===== src/rtl/seg7_scan_decoder_if.sv =====
// Display-bus bundle for the 7-segment scan decoder: the multiplexed segment
// bus as seen on the board, plus the decoded frame read back from it.
interface seg7_scan_decoder_if #(
    parameter int NUM_DIGITS = 4
);
    logic                      sample_en;
    logic [6:0]                seg_in;
    logic [NUM_DIGITS-1:0]     dig_sel;
    logic [4*NUM_DIGITS-1:0]   bcd_out;
    logic [NUM_DIGITS-1:0]     blank_mask;
    logic                      frame_valid;
    logic                      err_pattern;

    // Display-driver side: drives the scan bus, observes the decoded frame.
    modport master (
        output sample_en, seg_in, dig_sel,
        input  bcd_out, blank_mask, frame_valid, err_pattern
    );

    // Decoder side: samples the scan bus, publishes the decoded frame.
    modport slave (
        input  sample_en, seg_in, dig_sel,
        output bcd_out, blank_mask, frame_valid, err_pattern
    );
endinterface


===== src/rtl/seg7_scan_decoder.sv =====
// Samples a time-multiplexed 7-segment bus, deglitches each {digit, pattern}
// pair over STABLE_CNT identical samples, decodes it back to BCD and publishes
// a full multi-digit frame with a one-cycle frame_valid pulse.
module seg7_scan_decoder #(
    parameter int NUM_DIGITS = 4,
    parameter int STABLE_CNT = 3
) (
    input  logic                clk,
    input  logic                rst_n,
    seg7_scan_decoder_if.slave  disp
);

    localparam int         KEY_W      = NUM_DIGITS + 7;
    localparam logic [3:0] STABLE_LIM = 4'(STABLE_CNT);

    typedef enum logic [1:0] {S_WAIT, S_COUNT, S_HELD} state_t;

    state_t                  state_q;
    logic [3:0]              cnt_q;
    logic [KEY_W-1:0]        key_q;

    logic [4*NUM_DIGITS-1:0] shadow_q, shadow_d;
    logic [NUM_DIGITS-1:0]   shadow_blank_q, shadow_blank_d;
    logic [NUM_DIGITS-1:0]   seen_q, seen_d;
    logic [4*NUM_DIGITS-1:0] bcd_q;
    logic [NUM_DIGITS-1:0]   blank_q;
    logic                    frame_valid_q;
    logic                    err_q;

    logic [KEY_W-1:0]        key_in;
    logic                    qual;
    logic                    same;
    logic [3:0]              cnt_inc;
    logic                    commit;
    logic [5:0]              dec;
    logic                    err_d;
    logic                    frame_done;

    // Pattern decode: result is {legal, blank, bcd}; blank digits read as 4'hF.
    function automatic logic [5:0] decode_seg(input logic [6:0] seg);
        logic [5:0] r;
        case (seg)
            7'b1111110: r = {2'b10, 4'd0};
            7'b0110000: r = {2'b10, 4'd1};
            7'b1101101: r = {2'b10, 4'd2};
            7'b1111001: r = {2'b10, 4'd3};
            7'b0110011: r = {2'b10, 4'd4};
            7'b1011011: r = {2'b10, 4'd5};
            7'b1011111: r = {2'b10, 4'd6};
            7'b1110000: r = {2'b10, 4'd7};
            7'b1111111: r = {2'b10, 4'd8};
            7'b1111011: r = {2'b10, 4'd9};
            7'b0000000: r = {2'b11, 4'hF};
            default:    r = {2'b00, 4'h0};
        endcase
        return r;
    endfunction

    // Commit decision and next shadow/seen contents for the current sample.
    always_comb begin
        key_in         = {disp.dig_sel, disp.seg_in};
        qual           = disp.sample_en && ($countones(disp.dig_sel) == 1);
        same           = (key_in == key_q);
        cnt_inc        = cnt_q + 4'd1;
        commit         = 1'b0;
        if (qual) begin
            if (state_q == S_WAIT || !same)
                commit = (STABLE_LIM == 4'd1);
            else if (state_q == S_COUNT)
                commit = (cnt_inc == STABLE_LIM);
        end
        dec            = decode_seg(disp.seg_in);
        err_d          = commit && !dec[5];
        shadow_d       = shadow_q;
        shadow_blank_d = shadow_blank_q;
        seen_d         = seen_q;
        if (commit && dec[5]) begin
            for (int i = 0; i < NUM_DIGITS; i++) begin
                if (disp.dig_sel[i]) begin
                    shadow_d[4*i +: 4] = dec[3:0];
                    shadow_blank_d[i]  = dec[4];
                    seen_d[i]          = 1'b1;
                end
            end
        end
        frame_done = commit && dec[5] && (seen_d == '1);
    end

    // Stability filter: tracks the current key and how many times it repeated.
    always_ff @(posedge clk or negedge rst_n) begin
        if (!rst_n) begin
            state_q <= S_WAIT;
            cnt_q   <= 4'd0;
            key_q   <= '0;
        end else if (disp.sample_en) begin
            if (!qual) begin
                state_q <= S_WAIT;
                cnt_q   <= 4'd0;
            end else if (state_q == S_WAIT || !same) begin
                key_q   <= key_in;
                cnt_q   <= 4'd1;
                state_q <= (STABLE_LIM == 4'd1) ? S_HELD : S_COUNT;
            end else if (state_q == S_COUNT) begin
                cnt_q <= cnt_inc;
                if (cnt_inc == STABLE_LIM)
                    state_q <= S_HELD;
            end
        end
    end

    // Frame assembly: shadow accumulates commits, published once every digit is seen.
    always_ff @(posedge clk or negedge rst_n) begin
        if (!rst_n) begin
            shadow_q       <= '0;
            shadow_blank_q <= '0;
            seen_q         <= '0;
            bcd_q          <= '0;
            blank_q        <= '0;
            frame_valid_q  <= 1'b0;
            err_q          <= 1'b0;
        end else begin
            shadow_q       <= shadow_d;
            shadow_blank_q <= shadow_blank_d;
            seen_q         <= frame_done ? '0 : seen_d;
            frame_valid_q  <= frame_done;
            err_q          <= err_d;
            if (frame_done) begin
                bcd_q   <= shadow_d;
                blank_q <= shadow_blank_d;
            end
        end
    end

    assign disp.bcd_out     = bcd_q;
    assign disp.blank_mask  = blank_q;
    assign disp.frame_valid = frame_valid_q;
    assign disp.err_pattern = err_q;

endmodule


===== src/flat_wrapper.sv =====
// flat-port wrapper written by rule: the top's interface ports become plain ports
module seg7_scan_decoder_flat 
#(
    parameter int NUM_DIGITS = 4,
    parameter int STABLE_CNT = 3
)
  (clk, rst_n, disp_sample_en, disp_seg_in, disp_dig_sel, disp_bcd_out, disp_blank_mask, disp_frame_valid, disp_err_pattern);
  seg7_scan_decoder_if #(.NUM_DIGITS(NUM_DIGITS)) disp_i ();
  input  logic clk;
  input  logic rst_n;
  input wire logic [$bits(disp_i.sample_en)-1:0] disp_sample_en;
  input wire logic [$bits(disp_i.seg_in)-1:0] disp_seg_in;
  input wire logic [$bits(disp_i.dig_sel)-1:0] disp_dig_sel;
  output wire logic [$bits(disp_i.bcd_out)-1:0] disp_bcd_out;
  output wire logic [$bits(disp_i.blank_mask)-1:0] disp_blank_mask;
  output wire logic [$bits(disp_i.frame_valid)-1:0] disp_frame_valid;
  output wire logic [$bits(disp_i.err_pattern)-1:0] disp_err_pattern;
  assign disp_i.sample_en = disp_sample_en;
  assign disp_i.seg_in = disp_seg_in;
  assign disp_i.dig_sel = disp_dig_sel;
  assign disp_bcd_out = disp_i.bcd_out;
  assign disp_blank_mask = disp_i.blank_mask;
  assign disp_frame_valid = disp_i.frame_valid;
  assign disp_err_pattern = disp_i.err_pattern;
  seg7_scan_decoder #(.NUM_DIGITS(NUM_DIGITS), .STABLE_CNT(STABLE_CNT)) u_core (.clk(clk), .rst_n(rst_n), .disp(disp_i));
endmodule

===== config.mk =====
export PLATFORM = asap7
export DESIGN_NAME = seg7_scan_decoder_flat
export DESIGN_NICKNAME = d
export VERILOG_FILES = /design/src/rtl/seg7_scan_decoder_if.sv /design/src/rtl/seg7_scan_decoder.sv /design/src/flat_wrapper.sv
export SDC_FILE = /design/constraint.sdc
export NUM_CORES = 1
export LEC_CHECK = 0
export BUFFER_PORTS_ARGS = -buffer_cell BUFx4_ASAP7_75t_R
export CORE_MARGIN = 1
export CORE_UTILIZATION = 29
export CORNER = BC
export CTS_CLUSTER_SIZE = 24
export DETAILED_ROUTE_END_ITERATION = 12
export SYNTH_ARGS = -nofsm -noshare
export SYNTH_HDL_FRONTEND = slang
export SYNTH_SLANG_ARGS = --single-unit

===== constraint.sdc =====
# times in ps, capacitances in fF
create_clock -name clk -period 340 [get_ports clk]
set_clock_uncertainty 20 [all_clocks]
set_input_delay 68 -clock clk [delete_from_list [all_inputs] [get_ports clk]]
set_output_delay 68 -clock clk [all_outputs]
set_load 5 [all_outputs]

===== asap7_excerpts/config.mk =====
# From asap7/config.mk (excerpt)
# A value set with ?= is a default, which the design's own settings replace.
export DONT_USE_CELLS          = *x1p*_ASAP7* *xp*_ASAP7*
export DONT_USE_CELLS          += SDF* ICG*
export MIN_ROUTING_LAYER       ?= M2
export MIN_CLK_ROUTING_LAYER   ?= M4
export MAX_ROUTING_LAYER       ?= M7

===== asap7_excerpts/tech.lef =====
# From asap7/lef/asap7_tech_1x_201209.lef (excerpt)
LAYER M2
  TYPE ROUTING ;
  DIRECTION HORIZONTAL ;
  WIDTH 0.018 ;
  PITCH 0.045 0.036 ;
END M2
LAYER M3
  TYPE ROUTING ;
  DIRECTION VERTICAL ;
  PITCH 0.036 ;
  WIDTH 0.018 ;
END M3
LAYER M4
  TYPE ROUTING ;
  DIRECTION HORIZONTAL ;
  PITCH 0.048 ;
  WIDTH 0.024 ;
END M4
LAYER M5
  TYPE ROUTING ;
  DIRECTION VERTICAL ;
  PITCH 0.048 ;
  WIDTH 0.024 ;
END M5
LAYER M6
  TYPE ROUTING ;
  DIRECTION HORIZONTAL ;
  PITCH 0.064 ;
  WIDTH 0.032 ;
END M6
LAYER M7
  TYPE ROUTING ;
  DIRECTION VERTICAL ;
  PITCH 0.064 ;
  WIDTH 0.032 ;
  TYPE ROUTING ;
  DIRECTION VERTICAL ;
END M7
# From asap7/lef/asap7sc7p5t_28_R_1x_220121a.lef (excerpt)
SITE asap7sc7p5t
  CLASS CORE ;
  SIZE 0.054 BY 0.270 ;
END asap7sc7p5t

===== asap7_excerpts/setRC.tcl =====
# From asap7/setRC.tcl (excerpt)
# Resistance in kohm and capacitance in fF, per um of wire. Final timing uses extracted values instead.
set_layer_rc -layer M2 -resistance 4.62311E-02 -capacitance 1.84542E-01
set_layer_rc -layer M3 -resistance 3.63251E-02 -capacitance 1.53955E-01
set_layer_rc -layer M4 -resistance 2.03083E-02 -capacitance 1.89434E-01
set_layer_rc -layer M5 -resistance 1.93005E-02 -capacitance 1.71593E-01
set_layer_rc -layer M6 -resistance 1.18619E-02 -capacitance 1.76146E-01
set_layer_rc -layer M7 -resistance 1.25311E-02 -capacitance 1.47030E-01
set_wire_rc -signal -resistance 3.23151E-02 -capacitance 1.73323E-01
set_wire_rc -clock -resistance 5.13971E-02 -capacitance 1.44549E-01

===== asap7_excerpts/cells.lib =====
/* Excerpt of the cell library that the flow read, with its values unchanged. It holds, for a
   selection of cell families, the type with the most instances after synthesis (run 1). Some cells
   of the worst setup path after synthesis (run 1) are included. Some of that path's arcs have their
   delay table, in full. The other tables are samples, cut to their first index points. Units and
   nominal conditions, the same in each file, are given once. Other cells, attributes and tables are
   omitted. */
/* asap7/lib/NLDM/asap7sc7p5t_AO_RVT_FF_nldm_211120.lib.gz */
library (asap7sc7p5t_AO_RVT_FF_nldm_211120) {
  delay_model : table_lookup;
  capacitive_load_unit (1,ff);
  leakage_power_unit : "1pW";
  time_unit : "1ps";
  voltage_unit : "1V";
  nom_temperature : 0;
  nom_voltage : 0.77;
  operating_conditions (PVT_0P77V_0C) {
    process : 1;
    temperature : 0;
    voltage : 0.77;
  }
  cell (AO21x1_ASAP7_75t_R) {
    area : 0.08748;
    leakage_power () {
      value : 82.0151;
    }
    pin (Y) {
      direction : output;
      function : "(A1 * A2) + (B)";
    }
    pin (A1) {
      direction : input;
      capacitance : 0.620008;
    }
    pin (A2) {
      direction : input;
      capacitance : 0.634173;
    }
    pin (B) {
      direction : input;
      capacitance : 0.634463;
    }
  }
}
/* asap7/lib/NLDM/asap7sc7p5t_INVBUF_RVT_FF_nldm_220122.lib.gz */
library (asap7sc7p5t_INVBUF_RVT_FF_nldm_211120) {
  lu_table_template (delay_template_7x7_x1) {
    variable_1 : input_net_transition;
    variable_2 : total_output_net_capacitance;
  }
  cell (BUFx3_ASAP7_75t_R) {
    area : 0.08748;
    pin (Y) {
      direction : output;
      function : "A";
      timing () {
        related_pin : "A";
        timing_sense : positive_unate;
        timing_type : combinational;
        cell_fall (delay_template_7x7_x1) {
          index_1 ("5, 10, 20, 40, 80, 160, 320");
          index_2 ("1.44, 2.88, 5.76, 11.52, 23.04, 46.08, 92.16");
          values ( \
            "12.1753, 13.7857, 16.5021, 21.2998, 30.376, 48.2728, 83.9723", \
            "13.7892, 15.4008, 18.1104, 22.91, 31.9999, 49.9048, 85.5989", \
            "16.8735, 18.4813, 21.196, 26.0084, 35.091, 52.977, 88.6855", \
            "21.4569, 23.1935, 26.0286, 30.9357, 40.0614, 57.9568, 93.6266", \
            "27.9178, 29.7985, 32.795, 37.8172, 47.0131, 64.9496, 100.498", \
            "36.7644, 38.8452, 42.1467, 47.4446, 56.6964, 74.5096, 110.114", \
            "49.6091, 51.953, 55.6697, 61.3955, 71.0156, 88.8578, 124.479" \
          );
        }
      }
    }
    pin (A) {
      direction : input;
      capacitance : 0.693513;
    }
  }
  cell (INVx1_ASAP7_75t_R) {
    area : 0.04374;
    leakage_power () {
      value : 32.6162;
    }
    pin (Y) {
      direction : output;
      function : "!A";
    }
    pin (A) {
      direction : input;
      capacitance : 0.683716;
    }
  }
}
/* asap7/lib/NLDM/asap7sc7p5t_OA_RVT_FF_nldm_211120.lib.gz */
library (asap7sc7p5t_OA_RVT_FF_nldm_211120) {
  lu_table_template (delay_template_7x7_x1) {
    variable_1 : input_net_transition;
    variable_2 : total_output_net_capacitance;
  }
  power_lut_template (power_template_7x7_x1) {
    variable_1 : input_transition_time;
    variable_2 : total_output_net_capacitance;
  }
  cell (OA21x2_ASAP7_75t_R) {
    area : 0.10206;
    leakage_power () {
      value : 118.393;
    }
    pin (Y) {
      direction : output;
      function : "(A1 * B) + (A2 * B)";
      internal_power () {
        related_pin : "B";
        when : "(!A1 * A2)";
        rise_power (power_template_7x7_x1) {
          index_1 ("5, 10, 20");
          index_2 ("1.44, 2.88");
          values ( \
            "0.2211, 0.231332", \
            "0.215092, 0.224645", \
            "0.210249, 0.217085" \
          );
        }
      }
    }
    pin (A1) {
      direction : input;
      capacitance : 0.618357;
    }
    pin (A2) {
      direction : input;
      capacitance : 0.64849;
    }
    pin (B) {
      direction : input;
      capacitance : 0.636321;
    }
  }
  cell (OAI21x1_ASAP7_75t_R) {
    area : 0.11664;
    pin (Y) {
      direction : output;
      function : "(!A1 * !A2) + (!B)";
      timing () {
        related_pin : "A1";
        timing_sense : negative_unate;
        timing_type : combinational;
        cell_rise (delay_template_7x7_x1) {
          index_1 ("5, 10, 20, 40, 80, 160, 320");
          index_2 ("0.72, 1.44, 2.88, 5.76, 11.52, 23.04, 46.08");
          values ( \
            "7.6241, 9.54004, 13.247, 20.5936, 35.1885, 64.3767, 122.719", \
            "9.12952, 11.0154, 14.7337, 22.0504, 36.7651, 65.9289, 124.215", \
            "11.6419, 13.9745, 17.9575, 25.3339, 39.8842, 68.9281, 127.262", \
            "15.0582, 18.0923, 23.2044, 31.831, 46.4458, 75.3441, 133.735", \
            "19.9028, 23.8258, 30.5066, 41.588, 58.9753, 88.3953, 146.111", \
            "27.3357, 32.2726, 40.6349, 55.1452, 78.124, 113.971, 172.629", \
            "39.0794, 45.3435, 56.0742, 74.0835, 104.022, 150.002, 223.298" \
          );
        }
      }
    }
    pin (A1) {
      direction : input;
      capacitance : 1.23921;
    }
    pin (A2) {
      direction : input;
      capacitance : 1.07892;
    }
    pin (B) {
      direction : input;
      capacitance : 1.37889;
    }
  }
}
/* asap7/lib/NLDM/asap7sc7p5t_SIMPLE_RVT_FF_nldm_211120.lib.gz */
library (asap7sc7p5t_SIMPLE_RVT_FF_nldm_250407) {
  lu_table_template (delay_template_7x7) {
    variable_1 : input_net_transition;
    variable_2 : total_output_net_capacitance;
  }
  cell (OR4x1_ASAP7_75t_R) {
    area : 0.10206;
    pin (Y) {
      direction : output;
      function : "(A) + (B) + (C) + (D)";
      timing () {
        related_pin : "A";
        timing_sense : positive_unate;
        timing_type : combinational;
        cell_fall (delay_template_7x7) {
          index_1 ("5, 10, 20, 40, 80, 160, 320");
          index_2 ("0.72, 1.44, 2.88, 5.76, 11.52, 23.04, 46.08");
          values ( \
            "21.6998, 24.5747, 29.284, 37.2037, 51.3206, 78.2612, 131.569", \
            "22.7491, 25.6279, 30.3266, 38.2458, 52.3677, 79.3021, 132.608", \
            "25.4538, 28.3186, 33.0125, 40.9382, 55.0602, 81.9959, 135.314", \
            "30.3312, 33.297, 38.0753, 46.0905, 60.2347, 87.1943, 140.498", \
            "37.6556, 40.5978, 45.3613, 53.4889, 67.9403, 95.1434, 148.431", \
            "48.9856, 52.0806, 56.9736, 65.1252, 79.5009, 106.748, 160.398", \
            "67.2928, 70.6477, 75.931, 84.2752, 98.6505, 125.812, 179.486" \
          );
        }
      }
    }
    pin (A) {
      direction : input;
      capacitance : 0.65693;
    }
    pin (B) {
      direction : input;
      capacitance : 0.613645;
    }
    pin (C) {
      direction : input;
      capacitance : 0.612334;
    }
    pin (D) {
      direction : input;
      capacitance : 0.630443;
    }
  }
}
/* asap7/lib/NLDM/asap7sc7p5t_SEQ_RVT_FF_nldm_220123.lib */
library (asap7sc7p5t_SEQ_RVT_FF_nldm_220123) {
  power_lut_template (passive_power_template_7x1) {
    variable_1 : input_transition_time;
  }
  cell (DFFASRHQNx1_ASAP7_75t_R) {
    area : 0.37908;
    leakage_power () {
      value : 190.671;
    }
    pin (QN) {
      direction : output;
      function : "IQN";
    }
    pin (CLK) {
      direction : input;
      capacitance : 0.503152;
      internal_power () {
        when : "(!D * !RESETN * !SETN * !QN)";
        rise_power (passive_power_template_7x1) {
          index_1 ("5, 10");
          values ( \
            "0.3345, 0.32966" \
          );
        }
      }
    }
    pin (D) {
      direction : input;
      capacitance : 0.623429;
    }
    pin (RESETN) {
      direction : input;
      capacitance : 0.802909;
    }
    pin (SETN) {
      direction : input;
      capacitance : 1.16446;
    }
    ff (IQN,IQNN) {
      clear : "!SETN";
      clocked_on : "CLK";
      next_state : "!D";
      preset : "!RESETN";
    }
  }
}

Word-level counts from Yosys, hierarchy flattened. Cells that the tools add are included.

Flip-flop bits (word level): 63. Input bits: 14. Output and inout port bits: 22. Word-level logic and storage cells: 70.

Add/sub/neg operators: 4. Equal/unequal tests: 17. Muxes and demuxes: 27. Reduce and logical (&&, ||, !) cells: 12.

Operators with widths (count): $pmux W6 S11 (1); $eq A7 B7 Y1 const B (8); $mux W4 (10); $add A32 B32 Y32 (1); $eq A32 B2 Y1 const B (1); $mux W16 (1); $eq A7 B6 Y1 const B (2); $eq A11 B11 Y1 (1); $mux W1 (11); $mux W2 (4); $logic_not A7 Y1 (1); $ne A3 B3 Y1 const B (2); $reduce_and A3 Y1 (2); $add A1 B1 Y2 (2); $add A4 B1 Y4 const B (1); $eq A4 B2 Y1 const B (1); $eq A4 B4 Y1 const B (1); $logic_and A1 B1 Y1 (4); $eq A2 B1 Y1 const B (1); $logic_not A1 Y1 (2); $logic_not A2 Y1 (1); $reduce_and A2 Y1 (1); $logic_or A1 B1 Y1 (1).

Logic depth before layout (Yosys ltp). Gate-level depths: netlist (run 1).

Word-level depth: 10. Gate-level depth with buffers: 10. Mapped depth without buffers: 7.

Worst setup path after synthesis (run 1). Ideal clock, no wire load.

Kind: input to register. Start point: input disp_dig_sel[2]. End point: register u_core.bcd_q[10], in the netlist u_core.disp.bcd_out[10]. Data arrival time: 275.2 ps. Data required time: 305.4 ps. Slack: 30.2 ps. Stages on the path: 10. Buffers on the path: 3. Path through: BUFx3 > XNOR2x1 > OR4x1 > OR3x1 > OR4x2 > OA21x2 > BUFx6f > BUFx4f > OAI21x1 > OA21x2.

Word-level cells in the longest chain between the ends: 9. Elaborated cells on any way between the ends: 16. Classes of those cells: 2 x add/sub; 3 x eq/ne; 6 x mux; 5 x reduce/logical.

RTL lines: from (decl) (RTL line flat_wrapper.sv:13) `input wire logic [$bits(disp_i.dig_sel)-1:0] disp_dig_sel;`; $add A1 B1 Y2 (implied by the code) / $eq A11 B11 Y1 (equally long branches) (RTL line seg7_scan_decoder.sv:62, seg7_scan_decoder.sv:63); $add A32 B32 Y32 (implied by the code) / $logic_not A1 Y1 (equally long branches) (RTL line seg7_scan_decoder.sv:62, seg7_scan_decoder.sv:67); $eq A32 B2 Y1 / $logic_or A1 B1 Y1 (equally long branches) (RTL line seg7_scan_decoder.sv:62, seg7_scan_decoder.sv:67); $logic_and A1 B1 Y1 / $mux W1 (equally long branches) (RTL line seg7_scan_decoder.sv:62, seg7_scan_decoder.sv:67); $mux W1 (RTL line seg7_scan_decoder.sv:66) `if (qual) begin`; $logic_and A1 B1 Y1 (RTL line seg7_scan_decoder.sv:77, seg7_scan_decoder.sv:86); $mux W4 (RTL line seg7_scan_decoder.sv:77) `if (commit && dec[5]) begin`; $eq A4 B4 Y1 (RTL line seg7_scan_decoder.sv:86) `frame_done = commit && dec[5] && (seen_d == '1);`; $logic_and A1 B1 Y1 (RTL line seg7_scan_decoder.sv:86); to (signal assigned) (RTL line seg7_scan_decoder.sv:128) `bcd_q <= shadow_d;`; to (decl) (RTL line seg7_scan_decoder.sv:25) `logic [4*NUM_DIGITS-1:0] bcd_q;`.

Parallel ways exist; a longest one is shown, timed or not. A chain may end at the register's enable or synchronous reset.

Worst setup path in the final report (run 1).
Start point: register u_core.cnt_q[0]. End point: register u_core.bcd_q[12], in the netlist u_core.disp.bcd_out[12].

Word-level cells in the longest chain between the ends: 9. Elaborated cells on any way between the ends: 10. Classes of those cells: 1 x add/sub; 2 x eq/ne; 5 x mux; 2 x reduce/logical.

RTL lines: from (decl) (RTL line seg7_scan_decoder.sv:19) `logic [3:0] cnt_q;`; from (signal assigned) (RTL line seg7_scan_decoder.sv:104) `cnt_q <= cnt_inc;`; $add A4 B1 Y4 (*) (RTL line seg7_scan_decoder.sv:64) `cnt_inc = cnt_q + 4'd1;`; $eq A4 B2 Y1 (*) (RTL line seg7_scan_decoder.sv:70) `commit = (cnt_inc == STABLE_LIM);`; $mux W1 (*) (RTL line seg7_scan_decoder.sv:69) `else if (state_q == S_COUNT)`; $mux W1 (*) (RTL line seg7_scan_decoder.sv:67) `if (state_q == S_WAIT || !same)`; $mux W1 (*) (RTL line seg7_scan_decoder.sv:66); $logic_and A1 B1 Y1 (*) (RTL line seg7_scan_decoder.sv:77, seg7_scan_decoder.sv:86); $mux W4 (RTL line seg7_scan_decoder.sv:77); $eq A4 B4 Y1 (RTL line seg7_scan_decoder.sv:86); $logic_and A1 B1 Y1 (RTL line seg7_scan_decoder.sv:86).

Mark *: on every way between the ends. The rest lies on a longest branch, timed or not.

Cells and area after synthesis (run 1), for the excerpt's cell types.
Cells by type: DFFASRHQNx1 (count 63, total area 23.882 um2); INVx1 (count 55, total area 2.406 um2); OA21x2 (count 42, total area 4.287 um2); OAI21x1 (count 30, total area 3.499 um2); AO21x1 (count 28, total area 2.449 um2); OR4x1 (count 15, total area 1.531 um2); BUFx3 (count 4, total area 0.350 um2); other types (30) (count 121, total area 13.486 um2); all cells (count 358, total area 51.890 um2).

Worst setup path after synthesis (run 1), arc by arc. Ideal clock, no wire load.

Kind: input to register. Arrival at the input port: 68.0 ps.

Arc by arc: BUFx3 (timing arc A -> Y, transitions fall -> fall, slew at the input 0.0 ps, load capacitance 7.04 fF, arc delay 16.0 ps, output arrival 84.0 ps); XNOR2x1 (timing arc B -> Y, transitions fall -> fall, slew at the input 14.8 ps, load capacitance 1.27 fF, arc delay 17.2 ps, output arrival 101.2 ps); OR4x1 (timing arc A -> Y, transitions fall -> fall, slew at the input 12.4 ps, load capacitance 2.65 fF, arc delay 30.2 ps, output arrival 131.4 ps); OR3x1 (timing arc C -> Y, transitions fall -> fall, slew at the input 19.6 ps, load capacitance 0.61 fF, arc delay 21.9 ps, output arrival 153.3 ps); OR4x2 (timing arc C -> Y, transitions fall -> fall, slew at the input 8.1 ps, load capacitance 4.96 fF, arc delay 38.8 ps, output arrival 192.0 ps); OA21x2 (timing arc A2 -> Y, transitions fall -> fall, slew at the input 21.3 ps, load capacitance 1.33 fF, arc delay 21.4 ps, output arrival 213.5 ps); BUFx6f (timing arc A -> Y, transitions fall -> fall, slew at the input 8.0 ps, load capacitance 5.49 fF, arc delay 14.2 ps, output arrival 227.6 ps); BUFx4f (timing arc A -> Y, transitions fall -> fall, slew at the input 8.1 ps, load capacitance 12.25 fF, arc delay 20.3 ps, output arrival 247.9 ps); OAI21x1 (timing arc A1 -> Y, transitions fall -> rise, slew at the input 18.5 ps, load capacitance 0.64 fF, arc delay 11.0 ps, output arrival 258.9 ps); OA21x2 (timing arc B -> Y, transitions rise -> rise, slew at the input 13.5 ps, load capacitance 0.62 fF, arc delay 16.3 ps, output arrival 275.2 ps).

Data arrival time: 275.2 ps. Data required time: 305.4 ps. Slack: 30.2 ps.

==> flow_summary.ini, run 1 <==
[outcome]
status = finished clean

[hold_path]
min_path_type = input port to flop
whs_path_depth = 2
worstHoldStart = disp_sample_en
holdPathEnd = u_core.state_q[1]$_DFFE_PN0P_

[power]
power_frac_clock_pct = 37.6
intPower_mw = 0.395
p_per_area_nw_per_um2 = 9240
power_frac_comb_pct = 18.2
p_leak_nw = 36.3
swShare_pct = 30.3
power_frac_seq_pct = 44.1
max-vdd-ir-drop_v = 0.00274
p_total_mw = 0.567
p_sw_mw = 0.172

[logic_synthesis]
yosysSeqAreaShare_pct = 46.0
synthArstFlopShare_pct = 100
yosysMostFrequentCell = DFFASRHQNx1
avgSynthCellArea_um2 = 0.145
synth.distinct_cells = 37
synth_area_leaders = DFFASRHQNx1 46%, OA21x2 8.3%, OAI21x1 6.7%, AO21x1 4.7%, INVx1 4.6%
synth.yosys.warnings = 1
syn_area_um2 = 51.9
synth-seq-cells = 63
synth_top_area_share_pct = 46.0
yosysTopAreaCell = DFFASRHQNx1
dominantRegCellSynth = DFFASRHQNx1
synth_commonest_cells = 63 x DFFASRHQNx1, 55 x INVx1, 42 x OA21x2
syn_inst = 358

[floorplan]
start_util_pct = 29.4
die_area_um2 = 236
dieHeight_um = 15.4
io_pins = 36
die_w_um = 15.4
num_rows = 49
core_area_um2 = 176

[sta]
period_needed_ps = 291
fmax_mhz = 3440
post-route-period-util_pct = 85.6
timing.hold.ws_ps = 16.6
setup_ws_ps = 49.1
finalSetupTns_ps = 0
max_slew_margin_pct = 60.0
final-hold-violation-count = 0
rsz0062_at_grt = false
setup_violations = 0
maxSlewViolCount = 0
worst_slew_pin_slew_ps = 128

[clock_network]
h-tree-depth = 3
cts_hold_buf = 0
cts_setup_buffers = 0
path_clk_slew_ps = 16
numCtsBuffers = 9
cts.path.max_buffers = 2
cts_tree = built
root_buffer = BUFx4
ctsResizeCount = 0
clock_sinks = 63
clk_latency_ps = 46

[setup_path]
worstRegToRegCells = 8
cp_max_fo = 13
critPathCaptureType = flop
r2r_slack_ps = 49
arrival_ps = 304
reg2reg_from = u_core.cnt_q[0]$_DFFE_PN0P_
r2r-end = u_core.disp.bcd_out[12]$_DFFE_PN0P_
cp_data_required_time_ps = 353
crit_type = flop to flop
start_kind = flop

[route]
route.m4.wl_um = 74
drtAntennaViolNets = 0
routedWlPerCell_um = 1.78
vias = 3532
top_layer = M5
vias_per_cell = 6.35
wl_m2_um = 387
dr_wl_m3_um = 494
route.detailed.drc = 0
routed_wl_um = 989
drt-pass1-iter-count = 4
drt_iter0_markers = 91

[final_layout]
stdcell_count = 556
layout.nets = 468
syn_to_final_growth_pct = 18.3
n_antenna_cell = 0
drive_gt1_share_pct = 25.8

[global_route]
grt-ovfl-total = 0
grt_use_total_pct = 5.48
grt_start_max_net_pins = 64
grt_pass1_wl_mm = 1.63
grt_pass1_vias = 3322

[placed_design]
numPortBuffers = 35
post-dp-hpwl_um = 747
pre_cts_ws_ps = 14.7
dp.cells = 541
place_congestion = 0.533

[job]
maxCapViolCount = 0
-- power groups by stage --
stage | sequential, mW | combinational, mW | clock (mW)
2_1_floorplan | 0.255 | 0.0865 | 0
3_3_place_gp | 0.256 | 0.102 | 0
3_5_place_dp | 0.256 | 0.103 | 0
4_1_cts | 0.250 | 0.103 | 0.216
5_1_grt | 0.251 | 0.109 | 0.227
6_report | 0.250 | 0.103 | 0.214
-- worst max-delay path, cell delays in order, from the launching register on --
cell and delay [ps]:
DFFASRHQNx1 55, AND2x2 20, AND5x1 39, INVx1 22
OR4x2 36, OA21x2 21, BUFx3 27, OAI21x1 15
OA21x2 17
-- cells in the final DEF, fill, tap and decap left out, types with 2 or more instances in the layout --
cell type	Yosys	layout
DFFASRHQNx1	63	63
TIEHIx1	1	63
INVx1	55	55
BUFx4	0	44
OA21x2	42	42
OAI21x1	30	30
AO21x1	28	28
OR3x1	16	16
OR4x1	15	15
NOR2x1	15	15
AND3x1	11	11
NAND2x1	8	8
AOI21x1	8	8
BUFx3	4	8
XNOR2x1	6	6
AND4x1	5	5
XNOR2x2	5	5
OA211x2	3	3
NOR3x1	3	3
AO22x1	3	3
AOI22x1	3	3
OR2x2	2	2
AND5x1	2	2
AND2x2	2	2
AO221x1	2	2
BUFx2	7	2
BUFx12	0	2
-- cell families (layout without fill, tap and decap cells) --
| kind of cell | count (synthesis) | in the layout | share of synthesized area (%) |
|---|---|---|---|
| simple gates | 84 | 84 | 15.7 |
| flops | 63 | 63 | 46.0 |
| other cells | 1 | 63 | 0.0843 |
| buf+inv | 75 | 113 | 8.54 |
| compound gates | 124 | 124 | 26.1 |
| xor+xnor | 11 | 11 | 3.57 |
-- layout make-up --
type	count	area, um2
tie	63	2.76
sequential	63	23.9
timing repair buffer	43	4.27
fill	840	115
clock inverter	2	0.160
inverter	55	2.41
clock buffer	13	1.53
multi-input combinational	219	23.5
tap	98	2.86
-- per-stage QoR --
stage / util [%] / instance area (um2)
after global placement: 33.8 / 59.7
after global routing: 34.8 / 61.4
after floorplan: - / 54.6
final: 34.8 / 61.4
after detailed placement: 33.8 / 59.7
after CTS: 34.8 / 61.4
-- metal layers --
metal,vias up,global-route usage [%]
M2,1995,12.1
M6,0,0
M5,0,2.16
M4,30,1.75
M1,1348,-
M3,159,10.8
M7,-,0
-- how the worst max path moves through the flow --
stage                                           start                                  end  slack, ps  cells after the start
after CTS                 u_core.cnt_q[0]$_DFFE_PN0P_           u_core.seen_q[1]$_DFF_PN0_         51                      8
after detailed placement               disp_seg_in[1]  u_core.disp.bcd_out[12]$_DFFE_PN0P_         15                      9
after floorplan                       disp_dig_sel[2]  u_core.disp.bcd_out[10]$_DFFE_PN0P_         30                     10
final                     u_core.cnt_q[0]$_DFFE_PN0P_  u_core.disp.bcd_out[12]$_DFFE_PN0P_         49                      8
after global placement                 disp_seg_in[6]   u_core.disp.bcd_out[0]$_DFFE_PN0P_         16                      9
after global routing      u_core.cnt_q[0]$_DFFE_PN0P_   u_core.disp.bcd_out[4]$_DFFE_PN0P_         40                      8
-- flip-flops by register name, summed over array words and instances, names as in the netlist --
name                     count
u_core.disp.blank_mask       4
u_core.state_q               2
u_core.key_q                11
u_core.disp.bcd_out         16
u_core.shadow_blank_q        4
u_core.shadow_q             16
u_core.seen_q                4
u_core.disp.err_pattern      1
u_core.cnt_q                 4
u_core.disp.frame_valid      1
Note: power is estimated with default switching activity, not from simulation.
==> run 2: changes to the inputs <==
--- a/config.mk
+++ b/config.mk
@@ -5,6 +5,7 @@
 export SDC_FILE = /design/constraint.sdc
 export NUM_CORES = 1
 export LEC_CHECK = 0
+export ABC_AREA = 1
 export BUFFER_PORTS_ARGS = -buffer_cell BUFx4_ASAP7_75t_R
 export CORE_MARGIN = 1
 export CORE_UTILIZATION = 29
==> constraint.sdc (replaced) <==
# times in ps, capacitances in fF
create_clock -name clk -period 320 [get_ports clk]
set_clock_uncertainty 20 [all_clocks]
set_input_delay 64 -clock clk [delete_from_list [all_inputs] [get_ports clk]]
set_output_delay 64 -clock clk [all_outputs]
set_load 10 [all_outputs]
==> flow_summary.ini, run 2 <==
[final_layout]
layout.nets = 572
syn_to_final_growth_pct = 15.7
drive_gt1_share_pct = 30.1
n_antenna_cell = 0
finalInstanceArea_um2 = 77.9
mostFrequentLayoutCells = 73 x NOR2x1, 66 x INVx1, 63 x DFFASRHQNx1, 63 x TIEHIx1, 44 x BUFx4
final_common_cell = NOR2x1

[clock_network]
clock_sinks = 63
cts_tree = built
root_buffer = BUFx4
numCtsBuffers = 9
ctsResizeCount = 0
cts.path.max_buffers = 2
h-tree-depth = 3
clk_latency_ps = 47
path_clk_slew_ps = 16
cts_hold_buf = 0
cts_setup_buffers = 0

[global_route]
grt_use_total_pct = 5.26
grt-ovfl-total = 0
grt_start_max_net_pins = 64
grt_pass1_wl_mm = 2.01
grt_pass1_vias = 3991

[logic_synthesis]
synth_area_leaders = DFFASRHQNx1 35%, NAND3x2 10%, NOR2x1 9.5%, NAND2x2 7.4%, OAI21x1 5.0%
syn_inst = 454
yosysTopAreaCell = DFFASRHQNx1
synth_commonest_cells = 73 x NOR2x1, 66 x INVx1, 63 x DFFASRHQNx1
synth.yosys.warnings = 1
synthArstFlopShare_pct = 100
avgSynthCellArea_um2 = 0.148
synth_top_area_share_pct = 35.5
yosysMostFrequentCell = NOR2x1
yosysSeqAreaShare_pct = 35.5
dominantRegCellSynth = DFFASRHQNx1
synth-seq-cells = 63
synth.distinct_cells = 34
syn_area_um2 = 67.3

[outcome]
status = finished clean

[job]
maxCapViolCount = 0

[setup_path]
worstRegToRegCells = 11
cp.depth = 11
cp_data_required_time_ps = 343
crit_buf_inv = 3
path_cells = XOR2x2, NAND2x2, NOR2x2, INVx1, NOR3x2, BUFx3, NAND3x2, AOI21x1, BUFx6f, NAND3x2, NAND2x2
arrival_ps = 313
crit_type = flop to flop
critPathTopFamily = simple AND/OR/NAND/NOR gates
cpMaxStageDelayCell = DFFASRHQNx1
cp_max_fo = 10
start_kind = flop
critPathCaptureType = flop
critPathMaxStageDelay_ps = 56

[route]
wl_m2_um = 482
dr_wl_m3_um = 613
vias = 4065
drt_iter0_markers = 79
route.detailed.drc = 0
routed_wl_mm = 1.20
drt-pass1-iter-count = 2
route.m4.wl_um = 74
routedWlPerCell_um = 1.78
drtAntennaViolNets = 0
top_layer = M5
vias_per_cell = 6.03

[floorplan]
die_area_um2 = 297
dieHeight_um = 17.2
die_w_um = 17.2
start_util_pct = 29.3
io_pins = 36
core_area_um2 = 229
num_rows = 56

[sta]
max_slew_margin_pct = 58.8
maxSlewViolCount = 0
fmax_mhz = 3450
final-hold-violation-count = 0
finalSetupTns_ps = 0
rsz0062_at_grt = false
post-route-period-util_pct = 90.6
period_needed_ps = 290
worst_slew_pin_slew_ps = 132
setup_ws_ps = 30.0
setup_violations = 0

[hold_path]
min_path_type = input port to asynchronous set/reset pin

[power]
max-vdd-ir-drop_v = 0.00231
p_leak_nw = 42.5
p_per_area_nw_per_um2 = 8200

[placed_design]
numPortBuffers = 35
pre_cts_ws_ps = 5.35
place_area_um2 = 75.9
place_congestion = 0.533
post-dp-hpwl_um = 924
[run 2: final timing paths]
kind,startpoint,to,slack [ps]
max reg2reg,u_core.key_q[4]$_DFFE_PN0P_,u_core.disp.blank_mask[0]$_DFFE_PN0P_,30
min reg2reg,u_core.cnt_q[3]$_DFFE_PN0P_,u_core.cnt_q[3]$_DFFE_PN0P_,24
min in group clk,disp_seg_in[0],u_core.key_q[0]$_DFFE_PN0P_,22
max in group asynchronous,rst_n,u_core.shadow_q[1]$_DFF_PN0_,232
max,u_core.key_q[4]$_DFFE_PN0P_,u_core.disp.blank_mask[0]$_DFFE_PN0P_,30
min,rst_n,u_core.cnt_q[2]$_DFFE_PN0P_,20
[run 2: stage by stage]
stage          cells  utilization [%]  hold slack (ps)  total power [mW]
2_1_floorplan    516                -             21.2             0.357
3_3_place_gp     659             33.1             22.9             0.377
5_1_grt          674             34.0             17.6             0.663
3_5_place_dp     659             33.1             23.4             0.379
6_report         674             34.0             19.8             0.639
4_1_cts          674             34.0             19.5             0.644
[run 2: layout make-up]
cell class                 instances  area (um2)
tap                              112        3.27
sequential                        63        23.9
multi-input combinational        297        37.2
clock buffer                      14        1.92
tie                               63        2.76
timing repair buffer              53        5.61
clock inverter                     1      0.0729
inverter                          71        3.21
fill                            1063         152
[run 2: worst register-to-register path, stage delays in order, from the launching register on]
cell and delay [ps]:
DFFASRHQNx1 56, XOR2x2 30, NAND2x2 12, NOR2x2 13
INVx1 18, NOR3x2 17, BUFx3 22, NAND3x2 21
AOI21x1 16, BUFx6f 25, NAND3x2 29, NAND2x2 7
[run 2: report_power, final]
| part | internal, mW | switching (mW) | total [mW] | leakage (nW) |
|---|---|---|---|---|
| Combinational | 0.0658 | 0.0904 | 0.156 | 34.2 |
| Clock | 0.156 | 0.109 | 0.265 | 1.69 |
| Sequential | 0.200 | 0.0178 | 0.217 | 6.56 |
[run 2: kinds of logic after synthesis]
kind of cell / Yosys count / share of synthesized area (%)
DFF: 63 / 35.5
and+or+nand+nor: 201 / 38.4
other: 1 / 0.0650
AOI/OAI and AO/OA: 81 / 13.2
buffers and inverters: 93 / 9.23
xor gates and xnor gates: 15 / 3.57
[run 2: layer usage]
layer  up-vias  global-route usage [%]
M4          31                    1.57
M3         155                    10.4
M7           -                       0
M1        1541                       -
M5           0                    1.39
M2        2338                    12.3
M6           0                       0
==> run 3: changes to the inputs <==
--- a/config.mk
+++ b/config.mk
@@ -12,6 +12,7 @@
 export CORNER = BC
 export CTS_CLUSTER_SIZE = 24
 export DETAILED_ROUTE_END_ITERATION = 12
+export RECOVER_POWER = 50
 export SYNTH_ARGS = -nofsm -noshare
 export SYNTH_HDL_FRONTEND = slang
 export SYNTH_SLANG_ARGS = --single-unit
==> constraint.sdc (replaced) <==
# times in ps, capacitances in fF
create_clock -name clk -period 350 [get_ports clk]
set_clock_uncertainty 20 [all_clocks]
set_input_delay 70 -clock clk [delete_from_list [all_inputs] [get_ports clk]]
set_output_delay 70 -clock clk [all_outputs]
set_load 10 [all_outputs]
==> flow_summary.ini, run 3 (synthesis results as in run 2) <==
[global_route]
grt_use_total_pct = 5.15
use_m2_pct = 11.9
grtUsagem4_pct = 1.59
grt_start_max_net_pins = 64
grt_pass1_vias = 3947
grt-ovfl-total = 0
top_usage_layer = M2
grt_pass1_wl_mm = 1.97
gr-usage-m3_pct = 10.3

[clock_network]
root_buffer = BUFx4
clk_latency_ps = 47
cts.path.max_buffers = 2
clock_sinks = 63
cts_hold_buf = 0
numCtsBuffers = 9
ctsResizeCount = 0
path_clk_slew_ps = 15
cts_setup_buffers = 0
h-tree-depth = 3
cts_tree = built

[setup_path]
cp_data_required_time_ps = 362
cpMaxStageDelayCell = DFFASRHQNx1
critPathMostFrequentCell = NAND2x2
critPathCaptureType = flop
path_cells = INVx1, NOR2x1, AND4x1, NAND2x1, NOR2x2, NAND2x2, OAI21x1, NAND2x2, NOR2x2, BUFx3, NAND3x2, NAND2x2
crit_type = flop to flop
crit_buf_inv = 2
cp.depth = 12
cp_max_fo = 5
worstRegToRegCells = 12
start_kind = flop
arrival_ps = 309
critPathMaxStageDelay_ps = 49
critPathTopFamily = simple AND/OR/NAND/NOR gates

[sta]
worst_slew_pin_slew_ps = 227
setup_violations = 0
post-route-period-util_pct = 84.9
fmax_mhz = 3370
rsz0062_at_grt = false
finalSetupTns_ps = 0
period_needed_ps = 297
final-hold-violation-count = 0
maxSlewViolCount = 0
max_slew_margin_pct = 29.0

[route]
vias = 3962
drt-pass1-iter-count = 3
drt_iter0_markers = 52
routedWlPerCell_um = 1.74
routed_wl_mm = 1.17
vias_per_cell = 5.90
drtAntennaViolNets = 0
route.detailed.drc = 0

[floorplan]
io_pins = 36
die_w_um = 17.2
start_util_pct = 29.3
dieHeight_um = 17.2
num_rows = 56
die_area_um2 = 297
core_area_um2 = 229

[hold_path]
whs_path_depth = 1
min_path_type = flop to flop

[final_layout]
syn_to_final_growth_pct = 14.0
final_common_cell = NOR2x1
drive_gt1_share_pct = 29.6
stdcell_count = 672
finalInstanceArea_um2 = 76.7
n_antenna_cell = 0
layout.nets = 569
mostFrequentLayoutCells = 73 x NOR2x1, 66 x INVx1, 63 x DFFASRHQNx1, 63 x TIEHIx1

[placed_design]
place_congestion = 0.540
numPortBuffers = 35
place_area_um2 = 75.4
post-dp-hpwl_um = 919
dp.cells = 656

[power]
p_leak_nw = 40.8
p_per_area_nw_per_um2 = 7120
max-vdd-ir-drop_v = 0.00249

[outcome]
status = finished clean

[job]
maxCapViolCount = 0
run 3: worst register-to-register path, delay by kind of cell, from the launching register on:
family	cells	stage delay (ps)
compound gates	1	23
flops	1	49
simple gates	9	145
buf+inv	2	46
run 3: where the power goes:
part / switching [mW] / leakage (nW) / internal, mW
registers: 0.0160 / 6.56 / 0.183
logic: 0.0821 / 33.0 / 0.0594
clock network: 0.0994 / 1.31 / 0.107
run 3: final timing paths:
path,from,endpoint,slack [ps]
min,u_core.cnt_q[3]$_DFFE_PN0P_,u_core.cnt_q[3]$_DFFE_PN0P_,26
max,u_core.cnt_q[0]$_DFFE_PN0P_,u_core.disp.bcd_out[13]$_DFFE_PN0P_,53
min reg2reg,u_core.cnt_q[3]$_DFFE_PN0P_,u_core.cnt_q[3]$_DFFE_PN0P_,26
min in group asynchronous,rst_n,u_core.cnt_q[2]$_DFFE_PN0P_,46
max in group asynchronous,rst_n,u_core.shadow_blank_q[1]$_DFF_PN0_,219
max reg2reg,u_core.cnt_q[0]$_DFFE_PN0P_,u_core.disp.bcd_out[13]$_DFFE_PN0P_,53
run 3: metrics by stage:
| stage | hold WS [ps] | total power [mW] | util (%) | setup slack (ps) |
|---|---|---|---|---|
| floorplan | 21.2 | 0.327 | - | 46.3 |
| global placement | 22.8 | 0.344 | 32.9 | 22.1 |
| detailed placement | 25.4 | 0.345 | 32.9 | 17.9 |
| CTS | 24.5 | 0.551 | 33.6 | 55.8 |
| global route | 23.4 | 0.567 | 33.4 | 44.5 |
| finish | 25.7 | 0.547 | 33.4 | 53.0 |
run 3: cell type report:
class / instances / area [um2]
fill: 1074 / 153
tie: 63 / 2.76
multi-input combinational: 297 / 37.1
tap: 112 / 3.27
clock buffer: 14 / 1.55
sequential: 63 / 23.9
timing repair buffer: 50 / 4.80
clock inverter: 2 / 0.160
inverter: 71 / 3.21
run 3: layer usage:
layer,wire (um),up-vias
M1,-,1536
M2,473,2226
M3,595,164
M4,75,36
M5,24,0
M6,0,0
M7,0,-
